$ cat config.mk
export PLATFORM = ihp-sg13g2
export DESIGN_NAME = voice_mixer
export DESIGN_NICKNAME = d
export VERILOG_FILES = /design/src/rtl/voice_mixer.sv
export SDC_FILE = /design/constraint.sdc
export NUM_CORES = 1
export LEC_CHECK = 0
export BUFFER_PORTS_ARGS = -buffer_cell sg13g2_buf_2
export CAP_MARGIN = 25
export CORE_MARGIN = 24
export CORE_UTILIZATION = 30
export CTS_BUF_LIST = sg13g2_buf_8
export DETAILED_ROUTE_END_ITERATION = 7
export SYNTH_ARGS = -nofsm -noshare
export SYNTH_HDL_FRONTEND = slang
export SYNTH_SLANG_ARGS = --single-unit
export TNS_END_PERCENT = 100
$ cat constraint.sdc
create_clock -name i_Clock -period 4.6 [get_ports i_Clock]
set_input_delay 0.92 -clock i_Clock [delete_from_list [all_inputs] [get_ports i_Clock]]
set_output_delay 0.92 -clock i_Clock [all_outputs]
set_load 0.03 [all_outputs]
$ cat src/rtl/voice_mixer.sv
// Voice mixer: accumulates per-voice subsamples into a frame sum, applies master
// volume with saturation, and queues finished samples in a small output FIFO.
module voice_mixer #(
   parameter int DEPTH = 4,
   parameter int SHIFT = 7
) (
   input  logic               i_Clock,
   input  logic               i_Reset,
   input  logic signed [15:0] i_Subsample,
   input  logic               i_SubsampleReady,
   input  logic               i_SampleReady,
   input  logic        [7:0]  i_Volume,
   input  logic               i_ClearOverflow,
   output logic signed [15:0] o_Sample,
   output logic               o_Valid,
   input  logic               i_Ready,
   output logic               o_Overflow
);

   localparam int AW = (DEPTH > 1) ? $clog2(DEPTH) : 1;
   localparam logic signed [28:0] SAT_HI = 29'sd32767;
   localparam logic signed [28:0] SAT_LO = -29'sd32768;

   typedef enum logic [0:0] {SYNC = 1'b0, RUN = 1'b1} state_t;

   state_t             state_r, next_state_s;
   logic signed [19:0] accum_r, accum_next_s, addend_s, final_sum_s;
   logic               s1_load_s;
   logic signed [19:0] stage1_r;
   logic               s1_valid_r;
   logic signed [28:0] product_s, product_r, scaled_s;
   logic               s2_valid_r;
   logic signed [15:0] sat_s;
   logic        [15:0] mem_r [DEPTH];
   logic     [AW-1:0]  wr_ptr_r, rd_ptr_r;
   logic     [AW:0]    count_r;
   logic               full_s, pop_s, accept_s, ovf_set_s, overflow_r;

   assign addend_s    = i_SubsampleReady ? {{4{i_Subsample[15]}}, i_Subsample} : 20'sd0;
   assign final_sum_s = accum_r + addend_s;

   // Frame sequencing: SYNC discards the partial frame seen after reset.
   always_comb begin
      next_state_s = state_r;
      accum_next_s = accum_r;
      s1_load_s    = 1'b0;
      case (state_r)
         SYNC: begin
            if (i_SampleReady) begin
               next_state_s = RUN;
               accum_next_s = 20'sd0;
            end else begin
               accum_next_s = accum_r;
            end
         end
         RUN: begin
            if (i_SampleReady) begin
               s1_load_s    = 1'b1;
               accum_next_s = 20'sd0;
            end else if (i_SubsampleReady) begin
               accum_next_s = final_sum_s;
            end else begin
               accum_next_s = accum_r;
            end
         end
         default: begin
            next_state_s = SYNC;
            accum_next_s = 20'sd0;
         end
      endcase
   end

   // State, accumulator and stage-1 frame sum.
   always_ff @(posedge i_Clock or posedge i_Reset) begin
      if (i_Reset) begin
         state_r    <= SYNC;
         accum_r    <= 20'sd0;
         stage1_r   <= 20'sd0;
         s1_valid_r <= 1'b0;
      end else begin
         state_r    <= next_state_s;
         accum_r    <= accum_next_s;
         s1_valid_r <= s1_load_s;
         if (s1_load_s) begin
            stage1_r <= final_sum_s;
         end
      end
   end

   assign product_s = $signed({{9{stage1_r[19]}}, stage1_r}) * $signed({21'd0, i_Volume});

   // Stage 2: volume multiply, using the volume present on this cycle.
   always_ff @(posedge i_Clock or posedge i_Reset) begin
      if (i_Reset) begin
         product_r  <= 29'sd0;
         s2_valid_r <= 1'b0;
      end else begin
         s2_valid_r <= s1_valid_r;
         if (s1_valid_r) begin
            product_r <= product_s;
         end
      end
   end

   assign scaled_s = product_r >>> SHIFT;

   // Stage 3 saturation to the 16-bit output range.
   always_comb begin
      if (scaled_s > SAT_HI) begin
         sat_s = 16'sh7FFF;
      end else if (scaled_s < SAT_LO) begin
         sat_s = 16'sh8000;
      end else begin
         sat_s = scaled_s[15:0];
      end
   end

   assign full_s    = (count_r == (AW+1)'(DEPTH));
   assign pop_s     = (count_r != {(AW+1){1'b0}}) && i_Ready;
   assign accept_s  = s2_valid_r && (!full_s || pop_s);
   assign ovf_set_s = s2_valid_r && full_s && !pop_s;

   // FIFO storage; contents are only visible while the occupancy count says so.
   always_ff @(posedge i_Clock) begin
      if (accept_s) begin
         mem_r[wr_ptr_r] <= sat_s;
      end
   end

   // FIFO pointers, occupancy and sticky overflow (set beats clear).
   always_ff @(posedge i_Clock or posedge i_Reset) begin
      if (i_Reset) begin
         wr_ptr_r   <= {AW{1'b0}};
         rd_ptr_r   <= {AW{1'b0}};
         count_r    <= {(AW+1){1'b0}};
         overflow_r <= 1'b0;
      end else begin
         if (accept_s) begin
            wr_ptr_r <= wr_ptr_r + AW'(1);
         end
         if (pop_s) begin
            rd_ptr_r <= rd_ptr_r + AW'(1);
         end
         case ({accept_s, pop_s})
            2'b10:   count_r <= count_r + (AW+1)'(1);
            2'b01:   count_r <= count_r - (AW+1)'(1);
            default: count_r <= count_r;
         endcase
         if (ovf_set_s) begin
            overflow_r <= 1'b1;
         end else if (i_ClearOverflow) begin
            overflow_r <= 1'b0;
         end
      end
   end

   assign o_Valid    = (count_r != {(AW+1){1'b0}});
   assign o_Sample   = o_Valid ? $signed(mem_r[rd_ptr_r]) : 16'sd0;
   assign o_Overflow = overflow_r;

endmodule
==> results of run 1 <==
==> per-layer routing <==
metal   up-vias  GRT usage  wire length [um]
Metal1     7322          -                 -
Metal2     6149     0.1214             24710
Metal3      235    0.08955             22660
Metal4        6          0               948
Metal5        -          0                16
==> power breakdown <==
group,internal [mW],switching (mW)
Combinational,1.57,2.13
Sequential,2.24,0.192
Clock,0.783,0.400
Total,4.59,2.72
==> worst register-to-register path, stage by stage (launching register included) <==
cell and delay [ns]:
dfrbpq_1 0.21, buf_1 0.18, buf_1 0.21, a22oi_1 0.09, o21ai_1 0.21, xnor2_1 0.19, xnor2_1 0.22, a221oi_1 0.08
nor4_1 0.21, xor2_1 0.19, or3_1 0.14, a221oi_1 0.09, a221oi_1 0.23, a22oi_1 0.18, a22oi_1 0.19, o21ai_1 0.18
o21ai_1 0.21, o21ai_1 0.11, and2_1 0.10, o21ai_1 0.15, a21oi_2 0.10, a221oi_1 0.15, o21ai_1 0.06
==> cells in the final DEF, fill, tap and decap left out, types with 9 or more instances in the layout <==
| cell type | netlist | routed |
|---|---|---|
| a21o_1 | 30 | 30 |
| a21oi_1 | 102 | 102 |
| a221oi_1 | 28 | 28 |
| a22oi_1 | 59 | 59 |
| and2_1 | 57 | 57 |
| and3_1 | 9 | 9 |
| buf_1 | 175 | 151 |
| buf_2 | 39 | 58 |
| buf_8 | 6 | 51 |
| dfrbpq_1 | 136 | 136 |
| inv_1 | 58 | 66 |
| mux2_1 | 40 | 40 |
| mux4_1 | 16 | 16 |
| nand2_1 | 364 | 364 |
| nand2b_1 | 49 | 49 |
| nand3_1 | 35 | 35 |
| nand4_1 | 35 | 35 |
| nor2_1 | 135 | 135 |
| nor2b_1 | 43 | 43 |
| nor3_1 | 24 | 24 |
| o21ai_1 | 281 | 281 |
| or2_1 | 44 | 44 |
| tiehi | 1 | 64 |
| xnor2_1 | 217 | 217 |
| xor2_1 | 92 | 92 |
==> per-stage QoR <==
stage	cells	cell area, um^2	setup WS, ns	util
after floorplan	2210	27370	0.8343	-
after global placement	2170	26790	0.2296	0.3039
after detailed placement	2170	26790	0.1285	0.3039
after CTS	2227	27990	0.4664	0.3175
after global routing	2227	27990	0.1002	0.3175
final	2227	27990	0.4044	0.3175
==> Yosys cell counts (all sizes together), types with 44 or more instances <==
| master | instances | area share |
|---|---|---|
| or2 | 44 | 0.015 |
| xnor2 | 217 | 0.12 |
| nand2b | 50 | 0.017 |
| xor2 | 92 | 0.050 |
| a21oi | 107 | 0.037 |
| buf | 251 | 0.083 |
| a22oi | 59 | 0.024 |
| nor2 | 135 | 0.036 |
| inv | 58 | 0.012 |
| nand2 | 369 | 0.10 |
| and2 | 57 | 0.019 |
| o21ai | 281 | 0.095 |
| dfrbpq | 136 | 0.25 |
==> logic make-up after synthesis <==
| group | synth area share |
|---|---|
| mux | 0.04962 |
| other cells | 0.0002697 |
| simple gates | 0.2558 |
| xor+xnor | 0.1667 |
| flops | 0.2476 |
| compound gates | 0.1849 |
| buf+inv | 0.09520 |
==> flip-flops by register name (all words and copies together) (netlist names) <==
signal and flops:
mem_r 64, product_r 21, accum_r 20, stage1_r 20
count_r 3, rd_ptr_r 2, wr_ptr_r 2, o_Overflow 1
s1_valid_r 1, s2_valid_r 1, state_r 1
==> how the worst max path moves through the flow <==
| stage | start | endpoint | slack [ns] | cells past startpoint |
|---|---|---|---|---|
| after floorplan | i_Volume[0] | product_r[26] | 0.83 | 24 |
| after global placement | i_Volume[3] | product_r[25] | 0.23 | 22 |
| after detailed placement | i_Volume[5] | product_r[26] | 0.13 | 23 |
| after CTS | i_Volume[5] | product_r[26] | 0.47 | 23 |
| after global routing | i_Volume[5] | product_r[26] | 0.10 | 23 |
| final | i_Volume[3] | product_r[26] | 0.40 | 25 |
==> area by class of cell <==
| type | instances | area share |
|---|---|---|
| Tie cell | 64 | 0.01659 |
| Timing Repair Buffer | 211 | 0.05963 |
| Multi-Input combinational cell | 1701 | 0.6316 |
| Sequential cell | 136 | 0.2380 |
| Inverter | 58 | 0.01128 |
| Clock buffer | 49 | 0.04129 |
| Clock inverter | 8 | 0.001556 |
==> reports/results.ini, run 1 <==
[status]
status=finished, violations left
violations=fanout limit

[worst_setup_path]
worstSetupPathType=primary input to register
r2r_cells=22
ff2ff_setup_slack_ns=0.79
path_common_cell=a21oi_1
end_kind=register
crit_family=compound AO/OA/AOI/OAI gates
critPathMaxFanout=8
r2r_end=product_r[25]
crit_arrival_ns=4.37
required_ns=4.78
slowest_delay_ns=0.30
start_kind=primary input
r2r-start=stage1_r[7]
slowest_stage=nor3_1
critPathBufInv=5

[synth]
syn-instance-count=2147
synthDistinctLibCells=37
ys_warn_count=1
avgSynthCellArea_um2=12.54
seq_area_frac_synth=0.2476
ys_seq_elements=136
synthFlopType=dfrbpq_1
syn-cell-area_um2=26910

[min_path]
whs_endpoint=mem_r[2][2]
hp-class=register to register
whs_path_depth=2
min_from=mem_r[2][2]

[clocking]
clk_latency_ns=0.31
cts_sinks=136
root_buffer=buf_8
cts-htree-levels=5
clk_pin_slew_ns=0.03
post-cts-setup-buffer-count=0
hold_buffers=0
numCtsBuffers=49
max-clock-path-buffers=3
cts_resized=0
cts_tree=done

[job]
drv_cap=0

[die]
start_util=0.3052
core_um2=88170
dieArea_um2=120800
num_rows=78
die_y_um=347.5
pin_count=48
die_w_um=347.5
tap_cells=0

[placement]
gp_congestion=0.4808
dp_hpwl_um=39370
port_buffers=47

[global_routing]
grt_pass1_vias=13772
overflow=0
grt_pass1_wl_um=80090
grt_max_degree=17
track_usage=0.05202
antenna_found_initial=0

[sta]
slew_headroom=0.8265
setup_violations=0
worst_pin_slew_ns=0.4350
drv_fanout=1
fmax_mhz=238.3
fin_setup_tns_ns=0
rsz0062_at_grt=false
finalHoldViolCount=0
timing.final.crit_share=0.9121
drv_slew=0
skew_ns=0.009999
min_period_ns=4.196
whs_ns=0.2809

[finish]
multi_input_area_um2=17680
syn2layout_area_growth_pct=4.011
nFillCells=5943
seqCellArea_um2=6662
layout-drive-gt1-share=0.05568
antenna_cells=0
nets=2251

[drt]
drc=0
via_per_inst=6.157
drtIter0Drc=719
firstDrtPassIters=5
routedWlPerCell_um=21.70
ant_nets=0
num_vias=13712
wirelength_um=48330

[power]
power_density_nw_per_um2=261.2
p_leak_nw=3874
power_mw=7.312
peakVddDrop_mv=7.131

Note: power is estimated with default switching activity, not from simulation.
==> inputs of run 2 (changes only) <==
==> constraint.sdc (replaced) <==
create_clock -name i_Clock -period 4.6 [get_ports i_Clock]
set_input_delay 0.46 -clock i_Clock [delete_from_list [all_inputs] [get_ports i_Clock]]
set_output_delay 0.46 -clock i_Clock [all_outputs]
set_load 0.03 [all_outputs]
==> run 2 against run 1 <==
Compared with the run above:
- power about the same
- critical endpoint is now product_r[25]
- the run still ends with fanout limit unresolved
- sequential share of layout area up 0.098 points
- combinational power about the same
- worst hold slack worse by 0.0026 ns
- highest routed layer unchanged
- global-route usage about the same
- register-to-register slack about the same
- first-iteration DRC count down 1.8%
==> reports/results.ini, run 2 (synthesis gave the netlist of run 1 again) <==
[status]
status=finished, violations left
violations=fanout limit

[clocking]
cts-htree-levels=5  ; unchanged
cts_sinks=136  ; unchanged
clk_latency_ns=0.31  ; about the same
numCtsBuffers=49  ; unchanged
max-clock-path-buffers=3  ; unchanged
cts_tree=done
cts_resized=0  ; unchanged
post-cts-setup-buffer-count=0  ; unchanged
hold_buffers=0  ; unchanged
root_buffer=buf_8
clk_pin_slew_ns=0.02  ; about the same

[min_path]
whs_endpoint=mem_r[0][5]
hp-class=register to register
min_from=mem_r[0][5]
whs_path_depth=2  ; unchanged

[power]
power_density_nw_per_um2=262.4  ; +0.44%
peakVddDrop_mv=5.019  ; -30%
p_leak_nw=3879  ; +0.13%

[drt]
wl_metal2_um=24780  ; +0.27%
firstDrtPassIters=4  ; -1
drc=0  ; unchanged
wl_metal4_um=1278  ; +35%
drtIter0Drc=706  ; -1.8%
via_per_inst=6.187  ; +0.49%
num_vias=13705  ; -0.051%
wirelength_um=49000  ; +1.4%
ant_nets=0  ; unchanged
routedWlPerCell_um=22.12  ; +1.9%
metal3_length_um=22920  ; +1.2%

[die]
pin_count=48  ; unchanged
dieArea_um2=120800  ; unchanged
tap_cells=0  ; unchanged
die_y_um=347.5  ; unchanged
num_rows=78  ; unchanged
die_w_um=347.5  ; unchanged
start_util=0.3052  ; unchanged
core_um2=88170  ; unchanged

[worst_setup_path]
critPathMaxFanout=8  ; unchanged
r2r_cells=21  ; -4.5%
required_ns=4.79  ; about the same
ff2ff_setup_slack_ns=0.78  ; about the same
end_kind=register
r2r-start=stage1_r[3]
crit_arrival_ns=4.16  ; -0.21 ns
start_kind=primary input
worstSetupPathType=primary input to register
r2r_end=product_r[25]

[finish]
largest_reg_flops=64  ; unchanged
final_cell_area_um2=27880  ; -0.41%
final_cell_mix=364 x nand2_1, 281 x o21ai_1, 217 x xnor2_1
nets=2239  ; -0.53%
layout-drive-gt1-share=0.05282  ; -0.002859
antenna_cells=0  ; unchanged
reg_top3=mem_r (64), product_r (21)
syn2layout_area_growth_pct=3.587
final_common_cell=nand2_1
top_register=mem_r

[sta]
fmax_mhz=251.4  ; +5.5%
fin_setup_tns_ns=0  ; unchanged
min_period_ns=3.977  ; -0.2183 ns
drv_fanout=1  ; unchanged
slew_headroom=0.8135  ; -0.01302
finalHoldViolCount=0  ; unchanged
drv_slew=0  ; unchanged
rsz0062_at_grt=false
setup_violations=0  ; unchanged
worst_pin_slew_ns=0.4676  ; +0.03264 ns
skew_ns=0.008284  ; -0.001715 ns
timing.final.crit_share=0.8646  ; -0.04745

[global_routing]
track_usage=0.05188  ; -0.0001394
antenna_found_initial=0  ; unchanged
grt_max_degree=17  ; unchanged
grt_pass1_wl_um=79000  ; -1.4%
grt_pass1_vias=13566  ; -1.5%
overflow=0  ; unchanged

[placement]
dp_hpwl_um=39510  ; +0.36%
gp_congestion=0.4806  ; about the same
place_area_um2=26680  ; -0.43%
port_buffers=47  ; unchanged

[job]
drv_cap=0  ; unchanged

-- run 2: changes by cell type in the layout (fill, tap and decap cells not counted), sizes merged --
cell	previous run	this run
buf	260	248
-- run 2: worst max-delay path by stage --
| stage | slack (ns) | end | startpoint |
|---|---|---|---|
| after floorplan | 1.29 | product_r[26] | i_Volume[0] |
| after global placement | 0.53 | product_r[25] | i_Volume[3] |
| after detailed placement | 0.36 | product_r[25] | i_Volume[3] |
| after CTS | 0.71 | product_r[25] | i_Volume[3] |
| after global routing | 0.35 | product_r[25] | i_Volume[3] |
| final | 0.62 | product_r[25] | i_Volume[3] |
-- run 2: critical path, cell delays in order --
cell and delay [ns]:
buf_2 0.10, buf_1 0.18, buf_1 0.20, buf_1 0.16
buf_1 0.20, nand2_1 0.16, xnor2_1 0.13, xnor2_1 0.20
xnor2_1 0.30, nand2_1 0.17, nand4_1 0.08, nand2_1 0.10
nor3_1 0.15, xnor2_1 0.21, xnor2_1 0.19, or2_1 0.13
o21ai_1 0.13, o21ai_1 0.21, o21ai_1 0.11, and2_1 0.10
o21ai_1 0.15, a21oi_2 0.10, a221oi_1 0.15, o21ai_1 0.06
-- run 2: area by class of cell --
type | instances | area [um^2]
fillers | 5956 | 60290
clock buffers | 49 | 1156
multi-input cells | 1701 | 17680
inverters | 58 | 315.7
flip-flops and latches | 136 | 6662
repair buffers | 199 | 1555
tie cells | 64 | 464.5
clock inverters | 8 | 43.55
-- run 2: power breakdown --
part	internal [mW]	switching (mW)	total, mW
Combinational	1.57	2.11	3.68
Clock	0.784	0.415	1.20
Sequential	2.23	0.199	2.43
Total	4.59	2.72	7.31
-- run 2: routing by layer --
metal	vias up	GRT usage	share of wire
Metal5	-	0	0.00055
Metal4	2	0	0.026
Metal3	298	0.08947	0.47
Metal2	6118	0.1208	0.51
Metal1	7287	-	-
-- run 2: metrics by stage --
step                      cells  setup slack, ns  utilization  hold WS (ns)  total power [mW]
final                      2215           0.6227       0.3162        0.2783             7.314
after global routing       2215           0.3487       0.3162        0.2927             7.870
after detailed placement   2158           0.3624       0.3026        0.2759             6.141
after global placement     2158           0.5316       0.3026        0.2709             6.019
after CTS                  2215           0.7117       0.3162        0.2822             7.367
after floorplan            2210            1.294            -        0.1911             5.501
==> inputs of run 3 (changes only) <==
--- a/config.mk
+++ b/config.mk
@@ -5,12 +5,12 @@
 export SDC_FILE = /design/constraint.sdc
 export NUM_CORES = 1
 export LEC_CHECK = 0
-export BUFFER_PORTS_ARGS = -buffer_cell sg13g2_buf_2
 export CAP_MARGIN = 25
 export CORE_MARGIN = 24
 export CORE_UTILIZATION = 30
 export CTS_BUF_LIST = sg13g2_buf_8
 export DETAILED_ROUTE_END_ITERATION = 7
+export DONT_BUFFER_PORTS = 1
 export SYNTH_ARGS = -nofsm -noshare
 export SYNTH_HDL_FRONTEND = slang
 export SYNTH_SLANG_ARGS = --single-unit
==> run 3 against run 2 <==
Compared with the run above:
- the flow still finishes with violations (fanout limit)
- non-clock buffer count down 101
- global-route usage about the same
- critical path depth down 3
- clock skew up 0.0050 ns
- cell area down 3.0%
- sequential share of layout area up 0.75 points
- combinational power down 3%
- via count down 1.9%
==> reports/results.ini, run 3 (synthesis gave the netlist of run 1 again) <==
[status]
status=finished, violations left
violations=fanout limit

[placement]
port_buffers=0  ; -100%
dp_cells=2057  ; -4.7%
gp_congestion=0.4825  ; +0.40%
dp_hpwl_um=38250  ; -3.2%

[worst_setup_path]
required_ns=4.79  ; about the same
slowest_delay_ns=0.28  ; -0.02 ns
slowest_stage=dfrbpq_1
critPathLaunch=stage1_r[5]
critPathMaxFanout=8  ; unchanged
worstSetupPathType=register to register
start_kind=register
crit_family=compound AO/OA/AOI/OAI gates
critPathBufInv=1  ; -4
crit_chain=buf_1, nand2_1, xor2_1, xnor2_1, xor2_1, a221oi_1, nor4_1, xor2_1, or3_1, a221oi_1, a221oi_1, a22oi_1, a22oi_1, o21ai_1, o21ai_1, o21ai_1, and2_1, o21ai_1, a21oi_2, a221oi_1, o21ai_1
end_kind=register
crit_arrival_ns=3.94  ; -0.22 ns
path_common_cell=o21ai_1
r2r-start=stage1_r[5]

[sta]
worst_pin_slew_ns=0.4962  ; +0.02856 ns
skew_ns=0.01329  ; +0.005004 ns
setup_violations=0  ; unchanged
timing.final.crit_share=0.8150  ; -0.04967
rsz0062_at_grt=false
finalHoldViolCount=0  ; unchanged
drv_slew=0  ; unchanged
fmax_mhz=266.8  ; +6.1%
drv_fanout=1  ; unchanged
slew_headroom=0.8021  ; -0.01139
min_period_ns=3.749  ; -0.2285 ns
fin_setup_tns_ns=0  ; unchanged

[clocking]
cts_tree=done
cts-htree-levels=5  ; unchanged
clk_pin_slew_ns=0.03  ; about the same
root_buffer=buf_8
numCtsBuffers=49  ; unchanged
cts_sinks=136  ; unchanged
post-cts-setup-buffer-count=0  ; unchanged
hold_buffers=0  ; unchanged
max-clock-path-buffers=3  ; unchanged
cts_resized=0  ; unchanged
clk_latency_ns=0.31  ; about the same

[drt]
via_per_inst=6.358  ; +2.8%
wl_metal2_um=24250  ; -2.1%
routedWlPerCell_um=23.27  ; +5.2%
drtIter0Drc=795  ; +13%
wirelength_um=49190  ; +0.37%
num_vias=13441  ; -1.9%
firstDrtPassIters=5  ; +1
ant_nets=0  ; unchanged
metal3_length_um=23620  ; +3.1%
wl_metal4_um=1277  ; about the same
drc=0  ; unchanged

[die]
core_um2=88170  ; unchanged
tap_cells=0  ; unchanged
num_rows=78  ; unchanged
dieArea_um2=120800  ; unchanged
die_y_um=347.5  ; unchanged
pin_count=48  ; unchanged
start_util=0.3052  ; unchanged
die_w_um=347.5  ; unchanged

[finish]
reg_top3=mem_r (64), product_r (21)
top_register=mem_r
layout.cells.non_filler=2114  ; -4.6%
largest_reg_flops=64  ; unchanged
syn2layout_area_growth_pct=0.4518
final_cell_mix=364 x nand2_1, 281 x o21ai_1, 217 x xnor2_1
layout-drive-gt1-share=0.03027  ; -0.02255
nets=2138  ; -4.5%
nFillCells=5919  ; -0.62%
final_common_cell=nand2_1
antenna_cells=0  ; unchanged

[global_routing]
overflow=0  ; unchanged
track_usage=0.05218  ; +0.0003020
antenna_found_initial=0  ; unchanged
grt_pass1_wl_um=78790  ; -0.26%
grt_pass1_vias=13195  ; -2.7%
grt_max_degree=67  ; +50

[min_path]
hp-class=primary input to register
min_from=i_SampleReady

[power]
power_density_nw_per_um2=266.3  ; +1.5%
power_mw=7.199  ; -1.6%
p_leak_nw=3936  ; +1.5%
peakVddDrop_mv=7.160  ; +43%

[job]
drv_cap=0  ; unchanged

## run 3: cell types whose count changed in the layout (fill, tap and decap cells not counted)
cell	delta
buf_2	-52
buf_1	-48
buf_8	-1
## run 3: worst paths after layout
check	depth (start not counted)	slack [ns]	endpoint
max	21	0.85	product_r[25]
min	1	0.20	accum_r[12]
max reg2reg	21	0.85	product_r[25]
min reg2reg	2	0.28	stage1_r[16]
max in group asynchronous	4	3.37	product_r[26]
min in group asynchronous	1	0.54	stage1_r[8]
## run 3: where the power goes
part | internal (mW) | switching [mW]
combinational | 1.49 | 2.08
clock | 0.784 | 0.421
sequential | 2.23 | 0.193
## run 3: per-layer routing
metal | GRT usage | vias up | share of wire
Metal1 | - | 7078 | -
Metal2 | 0.1171 | 6090 | 0.49
Metal5 | 0 | - | 0.00069
Metal3 | 0.09277 | 268 | 0.48
Metal4 | 0.0009748 | 5 | 0.026
## run 3: cell type report
class	count	area (um^2)	share of cell area
repair buffers	98	711.2	0.02631
clock inverters	8	43.55	0.001611
multi-input cells	1701	17680	0.6540
clock buffers	49	1156	0.04275
flip-flops and latches	136	6662	0.2464
tie cells	64	464.5	0.01718
inverters	58	315.7	0.01168
## run 3: stage by stage
step | area (um^2) | setup WS, ns | hold slack, ns | util
after global routing | 27030 | 0.4094 | 0.1694 | 0.3066
after CTS | 27030 | 0.8099 | 0.1831 | 0.3066
after detailed placement | 25840 | 0.7766 | 0.2758 | 0.2930
after global placement | 25840 | 0.8068 | 0.2706 | 0.2930
after floorplan | 27370 | 1.294 | 0.1911 | -
final | 27030 | 0.8512 | 0.2037 | 0.3066
